File: config.mk
export PLATFORM = asap7
export DESIGN_NAME = mem_port_arbiter
export DESIGN_NICKNAME = d
export VERILOG_FILES = /design/src/rtl/riscv_pkg.sv /design/src/rtl/mem_port_arbiter.sv
export SDC_FILE = /design/constraint.sdc
export NUM_CORES = 1
export LEC_CHECK = 0
export ABC_AREA = 1
export BUFFER_PORTS_ARGS = -buffer_cell BUFx2_ASAP7_75t_R
export CAP_MARGIN = 10
export CORE_UTILIZATION = 40
export CORNER = TC
export CTS_CLUSTER_DIAMETER = 10
export DETAILED_ROUTE_END_ITERATION = 8
export PLACE_DENSITY = 0.66
export SYNTH_ARGS = -nofsm -noshare
export SYNTH_HDL_FRONTEND = slang
export SYNTH_SLANG_ARGS = --single-unit
export TNS_END_PERCENT = 100
File: constraint.sdc
# times in ps, capacitances in fF
create_clock -name clk -period 530 [get_ports clk]
set_clock_uncertainty 5 [all_clocks]
set_input_delay 106 -clock clk [delete_from_list [all_inputs] [get_ports clk]]
set_output_delay 106 -clock clk [all_outputs]
set_load 2 [all_outputs]
File: src/rtl/riscv_pkg.sv
// riscv_pkg: shared core width and memory-port arbiter state encoding.
package riscv_pkg;
  localparam int XLEN = 32;
  typedef enum logic [1:0] {IDLE, SERVE_IF, SERVE_D} arb_state_e;
endpackage

File: src/rtl/mem_port_arbiter.sv
// mem_port_arbiter: shares one memory port between fetch and data, data first with fetch starvation guard.
// The cycle a valid pulses is a turnaround: no grant, so the served requester can update its held request.
module mem_port_arbiter
  import riscv_pkg::*;
#(
  parameter int STARVE_LIMIT = 4
) (
  input  logic            clk,
  input  logic            rst,
  input  logic            if_req,
  input  logic [XLEN-1:0] if_addr,
  input  logic            if_flush,
  output logic            if_valid,
  output logic [XLEN-1:0] if_rdata,
  output logic            if_stall,
  input  logic            d_req,
  input  logic            d_we,
  input  logic [XLEN-1:0] d_addr,
  input  logic [XLEN-1:0] d_wdata,
  input  logic [3:0]      d_be,
  output logic            d_valid,
  output logic [XLEN-1:0] d_rdata,
  output logic            d_stall,
  output logic            mem_req,
  output logic            mem_we,
  output logic [XLEN-1:0] mem_addr,
  output logic [XLEN-1:0] mem_wdata,
  output logic [3:0]      mem_be,
  input  logic            mem_ready,
  input  logic [XLEN-1:0] mem_rdata
);
  localparam int SW = $clog2(STARVE_LIMIT + 1);
  arb_state_e      state_q, grant_d;
  logic [SW-1:0]   starve_q, starve_d;
  logic            kill_q, mem_req_q, mem_we_q, if_valid_q, d_valid_q;
  logic [XLEN-1:0] mem_addr_q, mem_wdata_q, if_rdata_q, d_rdata_q;
  logic [3:0]      mem_be_q;
  logic            turn, if_ok, d_ok, starved, done;
  function automatic arb_state_e arbitrate(input logic f_ok, input logic dat_ok, input logic f_starved);
    return (f_ok && (f_starved || !dat_ok)) ? SERVE_IF : dat_ok ? SERVE_D : IDLE;
  endfunction
  assign turn     = if_valid_q | d_valid_q;
  assign if_ok    = if_req & ~if_flush & ~turn;
  assign d_ok     = d_req & ~turn;
  assign starved  = starve_q == SW'(STARVE_LIMIT);
  assign done     = mem_req_q & mem_ready;
  assign grant_d  = (state_q == IDLE) ? arbitrate(if_ok, d_ok, starved) : IDLE;
  assign starve_d = (!if_req || grant_d == SERVE_IF) ? '0 :
                    (grant_d == SERVE_D && !starved) ? starve_q + SW'(1) : starve_q;
  always_ff @(posedge clk) begin
    if (rst) begin
      state_q     <= IDLE;
      starve_q    <= '0;
      kill_q      <= 1'b0;
      mem_req_q   <= 1'b0;
      mem_we_q    <= 1'b0;
      mem_addr_q  <= '0;
      mem_wdata_q <= '0;
      mem_be_q    <= '0;
      if_valid_q  <= 1'b0;
      d_valid_q   <= 1'b0;
      if_rdata_q  <= '0;
      d_rdata_q   <= '0;
    end else begin
      starve_q   <= starve_d;
      if_valid_q <= done && state_q == SERVE_IF && !(kill_q || if_flush);
      d_valid_q  <= done && state_q == SERVE_D;
      if (state_q == IDLE) begin
        if (grant_d != IDLE) begin
          state_q     <= grant_d;
          mem_req_q   <= 1'b1;
          mem_we_q    <= grant_d == SERVE_D && d_we;
          mem_addr_q  <= grant_d == SERVE_D ? d_addr : if_addr;
          mem_wdata_q <= grant_d == SERVE_D ? d_wdata : '0;
          mem_be_q    <= grant_d == SERVE_D ? d_be : 4'hf;
          kill_q      <= 1'b0;
        end
      end else if (done) begin
        state_q   <= IDLE;
        mem_req_q <= 1'b0;
        kill_q    <= 1'b0;
        if (state_q == SERVE_IF) if_rdata_q <= mem_rdata;
        else d_rdata_q <= mem_rdata;
      end else begin
        // A redirect mid-fetch lets memory finish but hides the stale instruction.
        kill_q <= kill_q | (state_q == SERVE_IF && if_flush);
      end
    end
  end
  assign if_valid  = if_valid_q;
  assign d_valid   = d_valid_q;
  assign if_rdata  = if_rdata_q;
  assign d_rdata   = d_rdata_q;
  assign if_stall  = if_req & ~if_valid_q;
  assign d_stall   = d_req & ~d_valid_q;
  assign mem_req   = mem_req_q;
  assign mem_we    = mem_we_q;
  assign mem_addr  = mem_addr_q;
  assign mem_wdata = mem_wdata_q;
  assign mem_be    = mem_be_q;
endmodule

==> flow_metrics.py, run 1 <==
metrics = {
    "routing": {
        "drt_wl_total_mm": 2.39,
        "drc_violations_left": 0,
        "drt-vias-per-instance": 6.11,
        "antenna_violating_nets_remaining": 0,
        "dr.first_iter.drc_count": 110,
        "drtPass1Iterations": 4,
        "routedWlPerCell_um": 1.88,
        "wl_m4_um": 297,
        "drt-m2-wl_um": 947,
        "dr_total_vias": 7766,
        "wl_m3_mm": 1.03,
    },
    "grt": {
        "grt_pass1_wl_mm": 3.73,
        "grtUsageTotal_pct": 8.55,
        "via_count_of_the_first_global_routing_pass": 7381,
        "largest_net_degree_at_the_start_of_global_routing": 66,
        "grt_overflow": 0,
    },
    "cells_and_area": {
        "layout-area-overhead-vs-synth_pct": 24.1,
        "antennaDiodeCount": 0,
        "final_nets": 1276,
        "layout-drive-gt1-share_pct": 37.7,
    },
    "power": {
        "p_sw_mw": 0.280,
        "p_clk_share_pct": 36.9,
        "power.share.sequential_pct": 41.4,
        "netSwitchingFraction_pct": 32.9,
        "worst_ir_drop_vdd_mv": 2.10,
        "internal-power_mw": 0.570,
        "leakagePower_nw": 117,
        "cellPowerDensity_nw_per_um2": 6390,
        "design_power_total_mw": 0.851,
        "logic_pwr_share_pct": 21.7,
    },
    "floorplan": {
        "core_region_area_um2": 264,
        "die-width_um": 18.4,
        "dieArea_um2": 338,
        "placementRows": 60,
        "io_pins": 277,
        "chipHeight_um": 18.4,
        "floorplan.initialDensity_pct": 40.6,
    },
    "timing": {
        "tightest_slew_ps": 206,
        "finalSetupViolations": 0,
        "worst_slew_margin_relative_to_its_limit_pct": 35.6,
        "hold_viol": 0,
        "achievable-frequency_mhz": 2930,
        "final_min_period_over_clock_period_pct": 64.4,
        "timing_max_transition_violations_final": 0,
        "timing.setup.tns_ps": 0,
        "finalCriticalPeriod_ps": 341,
        "rsz0062_at_grt": "false",
    },
    "clock_tree": {
        "clock-root-buffer": "BUFx4_ASAP7_75t_R",
        "cts_setup_buffers": 0,
        "cts-resized-gates": 0,
        "cts_num_sinks": 142,
        "clk_latency_ps": 86,
        "clkTransAtPathRegs_ps": 20,
        "tritoncts": "built",
        "numCtsBuffers": 17,
        "cts_hold_buf": 0,
        "cts_max_level": 4,
        "cts_buffer_depth": 2,
    },
    "worst_setup_path": {
        "critical_path_class": "reg -> reg",
        "crit-reg2reg-launch": "state_q[0]$_SDFFE_PP0P_",
        "worst_ep_arrival_time_ps": 405,
        "cp.required_ps": 594,
        "critical_path.endpoint_type": "flip-flop",
        "startpoint_type": "flip-flop",
        "startpoint": "state_q[0]$_SDFFE_PP0P_",
        "critical_path.max_fanout": 36,
    },
    "synthesis": {
        "async_reset_ff_share_pct": 0,
        "synthCells": 886,
        "synthesis.nets": 1025,
        "synth_flop_cell": "DFFHQNx1_ASAP7_75t_R",
        "syn-mean-instance-area_um2": 0.121,
        "number_of_unique_standard_cell_types_used_by_synthesis": 30,
        "synth-warning-count": 1,
        "synthesis.area_um2": 107,
        "ys_ff_latch": 142,
        "ys_seq_area_share_pct": 38.6,
    },
    "placement": {
        "portBuffers": 276,
        "gpl.final_weighted_congestion": 0.559,
        "hpwl_mm": 1.75,
    },
    "worst_hold_path": {
        "hold_path_startpoint": "d_wdata[10]",
        "timing.hold.worst.class": "in -> reg",
    },
    "run_status": {
        "run_status": "finished clean",
    },
    "run": {
        "max_cap_violations": 0,
    },
}
routing by layer:
layer	track usage [%]	share of wire, %
M7	0	0
M2	19.2	40
M4	5.07	12
M3	15.1	43
M5	3.00	4.9
M6	0	0
cells in the final DEF (no fill, tap or decap), types with 2 or more instances in the layout:
| cell | instances |
|---|---|
| AND2x2_ASAP7_75t_R | 3 |
| NOR3x1_ASAP7_75t_R | 2 |
| AO21x1_ASAP7_75t_R | 3 |
| OA21x2_ASAP7_75t_R | 3 |
| INVx1_ASAP7_75t_R | 239 |
| AND3x1_ASAP7_75t_R | 4 |
| NAND2x2_ASAP7_75t_R | 2 |
| INVx8_ASAP7_75t_R | 3 |
| NOR2x1_ASAP7_75t_R | 10 |
| BUFx6f_ASAP7_75t_R | 3 |
| OAI21x1_ASAP7_75t_R | 70 |
| NAND3x1_ASAP7_75t_R | 32 |
| BUFx10_ASAP7_75t_R | 16 |
| AOI21x1_ASAP7_75t_R | 74 |
| BUFx3_ASAP7_75t_R | 10 |
| NAND2x1_ASAP7_75t_R | 136 |
| DFFHQNx1_ASAP7_75t_R | 142 |
| BUFx2_ASAP7_75t_R | 276 |
| INVx3_ASAP7_75t_R | 4 |
| AND2x4_ASAP7_75t_R | 3 |
| OR3x1_ASAP7_75t_R | 2 |
| CKINVDCx5p33_ASAP7_75t_R | 3 |
| INVx2_ASAP7_75t_R | 2 |
| NOR2x2_ASAP7_75t_R | 30 |
| INVx5_ASAP7_75t_R | 3 |
| OA211x2_ASAP7_75t_R | 64 |
synthesized netlist by cell type, types with 3 or more instances:
cell type / number / area (µm²)
AND2x2_ASAP7_75t_R: 3 / 0.262
AND2x4_ASAP7_75t_R: 3 / 0.437
AND3x1_ASAP7_75t_R: 4 / 0.350
AO21x1_ASAP7_75t_R: 3 / 0.262
AOI21x1_ASAP7_75t_R: 74 / 8.63
BUFx2_ASAP7_75t_R: 32 / 2.33
BUFx3_ASAP7_75t_R: 11 / 0.962
BUFx4f_ASAP7_75t_R: 3 / 0.350
BUFx6f_ASAP7_75t_R: 9 / 1.31
DFFHQNx1_ASAP7_75t_R: 142 / 41.4
INVx1_ASAP7_75t_R: 239 / 10.5
INVx2_ASAP7_75t_R: 3 / 0.175
NAND2x1_ASAP7_75t_R: 136 / 11.9
NAND3x1_ASAP7_75t_R: 32 / 5.13
NOR2x1_ASAP7_75t_R: 10 / 0.875
NOR2x2_ASAP7_75t_R: 30 / 4.37
OA211x2_ASAP7_75t_R: 64 / 7.46
OA21x2_ASAP7_75t_R: 3 / 0.306
OAI21x1_ASAP7_75t_R: 70 / 8.16
state kept, by name (all words and copies together), names as in the netlist:
signal and cells:
d_rdata 32, if_rdata 32, mem_addr 32, mem_wdata 32, mem_be 4, starve_q 3
state_q 2, d_valid 1, if_valid 1, kill_q 1, mem_req 1, mem_we 1
per-stage QoR:
stage	setup WS [ps]	util, %	std cells	area (µm²)	hold WS [ps]
finish	189	50.4	1270	133	37.0
global route	181	50.4	1270	133	31.7
CTS	192	50.4	1270	133	32.5
detailed placement	153	48.0	1238	127	48.4
global placement	156	48.0	1238	127	48.2
floorplan	228	-	886	107	46.4
power by group through the flow:
| stage | logic, mW | registers, mW | clock network [mW] |
|---|---|---|---|
| 2_1_floorplan | 0.144 | 0.363 | 0 |
| 4_1_cts | 0.187 | 0.352 | 0.319 |
| 3_5_place_dp | 0.186 | 0.363 | 0 |
| 3_3_place_gp | 0.186 | 0.363 | 0 |
| 5_1_grt | 0.195 | 0.352 | 0.330 |
| 6_report | 0.185 | 0.352 | 0.314 |
worst max-delay path, stage by stage, from the launching register on:
cell	delay [ps]
DFFHQNx1_ASAP7_75t_R	68
AND2x4_ASAP7_75t_R	33
INVx2_ASAP7_75t_R	22
NOR2x2_ASAP7_75t_R	27
BUFx3_ASAP7_75t_R	74
NAND3x1_ASAP7_75t_R	47
AOI21x1_ASAP7_75t_R	20
NOR2x2_ASAP7_75t_R	13
worst paths after layout:
kind	to	depth (start not counted)	slack, ps
worst max-delay path	mem_addr[10]$_SDFFE_PP0P_	7	189
worst min-delay path	mem_wdata[10]$_SDFFE_PP0P_	3	37
worst max register to register	mem_addr[10]$_SDFFE_PP0P_	7	189
worst min register to register	mem_be[0]$_SDFFE_PP0P_	1	49
cells by family after synthesis:
kind of cell,share of synthesized area [%]
XOR/XNOR,0.149
flip-flops,38.6
AND/OR/NAND/NOR,22.7
AO/OA/AOI/OAI,23.4
buffers and inverters,15.2
layout make-up:
type,instances,area [µm²]
sequential,142,41.4
tap,120,3.50
timing repair buffer,289,21.4
fill,1492,131
clock buffer,18,3.48
multi-input combinational,443,49.6
clock inverter,14,2.87
inverter,244,10.8
Note: power is estimated with default switching activity, not from simulation.
==> inputs of run 2 (changes only) <==
--- a/config.mk
+++ b/config.mk
@@ -5,14 +5,14 @@
 export SDC_FILE = /design/constraint.sdc
 export NUM_CORES = 1
 export LEC_CHECK = 0
-export ABC_AREA = 1
+export ABC_AREA = 0
 export BUFFER_PORTS_ARGS = -buffer_cell BUFx2_ASAP7_75t_R
 export CAP_MARGIN = 10
 export CORE_UTILIZATION = 40
 export CORNER = TC
 export CTS_CLUSTER_DIAMETER = 10
 export DETAILED_ROUTE_END_ITERATION = 8
-export PLACE_DENSITY = 0.66
+export PLACE_DENSITY = 0.71
 export SYNTH_ARGS = -nofsm -noshare
 export SYNTH_HDL_FRONTEND = slang
 export SYNTH_SLANG_ARGS = --single-unit
==> constraint.sdc (replaced) <==
# times in ps, capacitances in fF
create_clock -name clk -period 280 [get_ports clk]
set_clock_uncertainty 5 [all_clocks]
set_input_delay 56 -clock clk [delete_from_list [all_inputs] [get_ports clk]]
set_output_delay 56 -clock clk [all_outputs]
set_load 2 [all_outputs]
==> run 2 against run 1 <==
  * Non-clock buffer count increased by 71
  * Sequential power increased by 92%
  * Sequential share of layout area increased by 2.6 points
  * Sequential cell count unchanged
  * Synthesized cell count decreased by 20%
  * Cell count decreased by 9.1%
  * Worst setup slack got worse by 190 ps
  * Synthesized area decreased by 17%
  * Global-route usage increased by 0.95 points
  * Highest routed layer unchanged
==> flow_metrics.py, run 2 <==
metrics = {
    "run_status": {
        "run_status": "finished clean",
    },
    "cells_and_area": {
        "layout.cells.most_common_list": "BUFx2_ASAP7_75t_R (319), DFFHQNx1_ASAP7_75t_R (142), INVx1_ASAP7_75t_R (141), OA211x2_ASAP7_75t_R (101), NAND2x1_ASAP7_75t_R (74)",
        "layout_commonest_cell": "BUFx2_ASAP7_75t_R",
        "final_nets": 1172,
        "antennaDiodeCount": 0,
        "ff_latch_area_um2": 41.4,
        "layout-drive-gt1-share_pct": 55.1,
        "layout-area-overhead-vs-synth_pct": 37.6,
        "filler_cell_count": 1150,
        "multi_input_area_um2": 36.9,
        "post_layout_cell_count": 1154,
        "finalCoreUtilization_pct": 56.7,
        "finalInstanceArea_um2": 123,
    },
    "routing": {
        "antenna_violating_nets_remaining": 0,
        "dr.first_iter.drc_count": 167,
        "drtPass1Iterations": 4,
        "drt-vias-per-instance": 6.44,
        "dr_total_vias": 7435,
        "drc_violations_left": 0,
        "routedWlPerCell_um": 2.02,
        "drt_wl_total_mm": 2.33,
    },
    "placement": {
        "portBuffers": 276,
        "dpl-instance-area_um2": 111,
        "hpwl_mm": 1.63,
        "placed_cells": 1065,
        "gpl.final_weighted_congestion": 0.544,
        "dp_worst_setup_slack_ps": 1.15,
    },
    "floorplan": {
        "chipHeight_um": 16.9,
        "placementRows": 54,
        "die-width_um": 16.9,
        "dieArea_um2": 287,
        "io_pins": 277,
        "core_region_area_um2": 217,
        "floorplan.initialDensity_pct": 41.2,
    },
    "synthesis": {
        "ys_ff_latch": 142,
        "ys_seq_area_share_pct": 46.4,
        "synth_flop_cell": "DFFHQNx1_ASAP7_75t_R",
        "synthesis.area_um2": 89.2,
        "synth-warning-count": 1,
        "synthCells": 708,
        "async_reset_ff_share_pct": 0,
        "ys_top_cells_by_area": "DFFHQNx1_ASAP7_75t_R (46%), OA211x2_ASAP7_75t_R (13%), NAND2x1_ASAP7_75t_R (7.3%)",
        "number_of_unique_standard_cell_types_used_by_synthesis": 27,
        "area_share_of_the_leading_cell_type_in_the_synthesized_netlist_pct": 46.4,
        "synthesis.nets": 847,
        "synth_area_leader_cell": "DFFHQNx1_ASAP7_75t_R",
        "netlist_top_cells_count": "DFFHQNx1_ASAP7_75t_R (142), INVx1_ASAP7_75t_R (142), OA211x2_ASAP7_75t_R (101), NAND2x1_ASAP7_75t_R (74), AND2x2_ASAP7_75t_R (70)",
        "syn-mean-instance-area_um2": 0.126,
    },
    "clock_tree": {
        "cts_buffer_depth": 2,
        "clkTransAtPathRegs_ps": 17,
        "numCtsBuffers": 17,
        "clk_latency_ps": 83,
        "tritoncts": "built",
        "clock-root-buffer": "BUFx4_ASAP7_75t_R",
        "cts_max_level": 4,
        "cts_num_sinks": 142,
    },
    "worst_setup_path": {
        "worst-r2r-setup-slack_ps": 0.2,
        "crit-reg2reg-launch": "d_valid$_SDFF_PP0_",
        "worst_ep_arrival_time_ps": 350,
        "critical_path.endpoint_type": "flip-flop",
        "startpoint": "d_valid$_SDFF_PP0_",
        "critical_path_class": "reg -> reg",
        "critical_path.max_fanout": 5,
        "startpoint_type": "flip-flop",
        "rr_endpoint": "mem_addr[1]$_SDFFE_PP0P_",
        "cp.required_ps": 351,
        "worstRegToRegCells": 7,
        "endpoint": "mem_addr[1]$_SDFFE_PP0P_",
    },
    "grt": {
        "largest_net_degree_at_the_start_of_global_routing": 60,
        "grt_pass1_wl_mm": 3.50,
        "grtUsageTotal_pct": 9.51,
        "via_count_of_the_first_global_routing_pass": 7045,
        "grt_overflow": 0,
    },
    "timing": {
        "timing_max_transition_violations_final": 0,
        "rsz0062_at_grt": "true",
        "finalSetupViolations": 0,
        "finalWorstSetupSlack_ps": 0.189,
        "hold_viol": 0,
        "tightest_slew_ps": 86.2,
        "worst_slew_margin_relative_to_its_limit_pct": 73.1,
        "timing.setup.tns_ps": 0,
        "final_min_period_over_clock_period_pct": 99.9,
        "finalCriticalPeriod_ps": 280,
        "achievable-frequency_mhz": 3570,
    },
    "power": {
        "worst_ir_drop_vdd_mv": 4.69,
        "cellPowerDensity_nw_per_um2": 13400,
        "leakagePower_nw": 119,
    },
    "run": {
        "max_cap_violations": 0,
    },
    "worst_hold_path": {
        "timing.hold.worst.class": "in -> reg",
        "cell_count_of_the_worst_hold_path": 3,
    },
}
run 2: cell count changes in the layout (fill, tap and decap cells not counted), moves of 15 or more:
cell,change
OAI21x1_ASAP7_75t_R,-69
BUFx2_ASAP7_75t_R,+43
NOR2x2_ASAP7_75t_R,-30
OA211x2_ASAP7_75t_R,+37
NAND3x1_ASAP7_75t_R,-32
AND2x2_ASAP7_75t_R,+67
AOI21x1_ASAP7_75t_R,-73
AO21x1_ASAP7_75t_R,+62
INVx1_ASAP7_75t_R,-98
NAND2x1_ASAP7_75t_R,-62
BUFx6f_ASAP7_75t_R,+15
AO32x1_ASAP7_75t_R,+33
run 2: cells by family (layout without fill, tap and decap cells):
logic type | after synthesis | count (layout) | share of synthesized area (%)
compound gates | 206 | 207 | 24.7
buf+inv | 198 | 535 | 12.4
simple gates | 161 | 161 | 16.3
flops | 142 | 142 | 46.4
xor+xnor | 1 | 1 | 0.180
run 2: how the worst min path moves through the flow:
stage | start | to | slack [ps]
after CTS | rst | state_q[0]$_SDFFE_PP0P_ | 0.2
after detailed placement | mem_req$_SDFFE_PP0P_ | mem_req$_SDFFE_PP0P_ | 61
after global placement | mem_req$_SDFFE_PP0P_ | mem_req$_SDFFE_PP0P_ | 61
after floorplan | rst | mem_req$_SDFFE_PP0P_ | 46
after global routing | d_wdata[24] | mem_wdata[24]$_SDFFE_PP0P_ | 0.1
final | if_req | starve_q[1]$_SDFFE_PP0P_ | 5
run 2: what timing repair did:
action / 4_1_cts / 5_1_grt
endpoints found under the hold margin: 71 / 3
setup endpoints to repair: 0 / 58
hold buffers: 40 / 3
resized for setup: 0 / 18
setup buffers: 0 / 7
run 2: metrics by stage:
stage	hold slack, ps	power, mW
2_1_floorplan	45.7	0.904
3_3_place_gp	61.4	0.994
3_5_place_dp	61.4	0.995
4_1_cts	0.158	1.63
5_1_grt	0.149	1.69
6_report	5.00	1.65
run 2: final cells by class:
cell class | instances | area share, %
flip-flops and latches | 142 | 33.8
multi-input cells | 369 | 30.0
repair buffers | 360 | 23.2
inverters | 143 | 5.12
clock buffers | 19 | 3.46
well taps | 108 | 2.57
clock inverters | 13 | 1.85
run 2: power by group:
| group | total [mW] | leakage (nW) | internal [mW] | switching (mW) |
|---|---|---|---|---|
| clock network | 0.638 | 8.26 | 0.352 | 0.286 |
| logic | 0.331 | 79.3 | 0.181 | 0.150 |
| registers | 0.676 | 31.6 | 0.656 | 0.0203 |
run 2: critical path, stage by stage, from the launching register on:
cell,delay (ps)
DFFHQNx1_ASAP7_75t_R,65
AND2x2_ASAP7_75t_R,31
OA211x2_ASAP7_75t_R,39
OA21x2_ASAP7_75t_R,36
BUFx3_ASAP7_75t_R,24
BUFx6f_ASAP7_75t_R,19
AO21x1_ASAP7_75t_R,22
OA211x2_ASAP7_75t_R,31
run 2: routing by layer:
| metal | vias up | wire length [µm] | track usage, % |
|---|---|---|---|
| M7 | - | 0 | 0 |
| M6 | 0 | 0 | 0 |
| M5 | 0 | 131 | 3.73 |
| M4 | 133 | 351 | 5.02 |
| M3 | 565 | 979 | 16.6 |
| M2 | 3754 | 872 | 21.9 |
| M1 | 2983 | - | - |
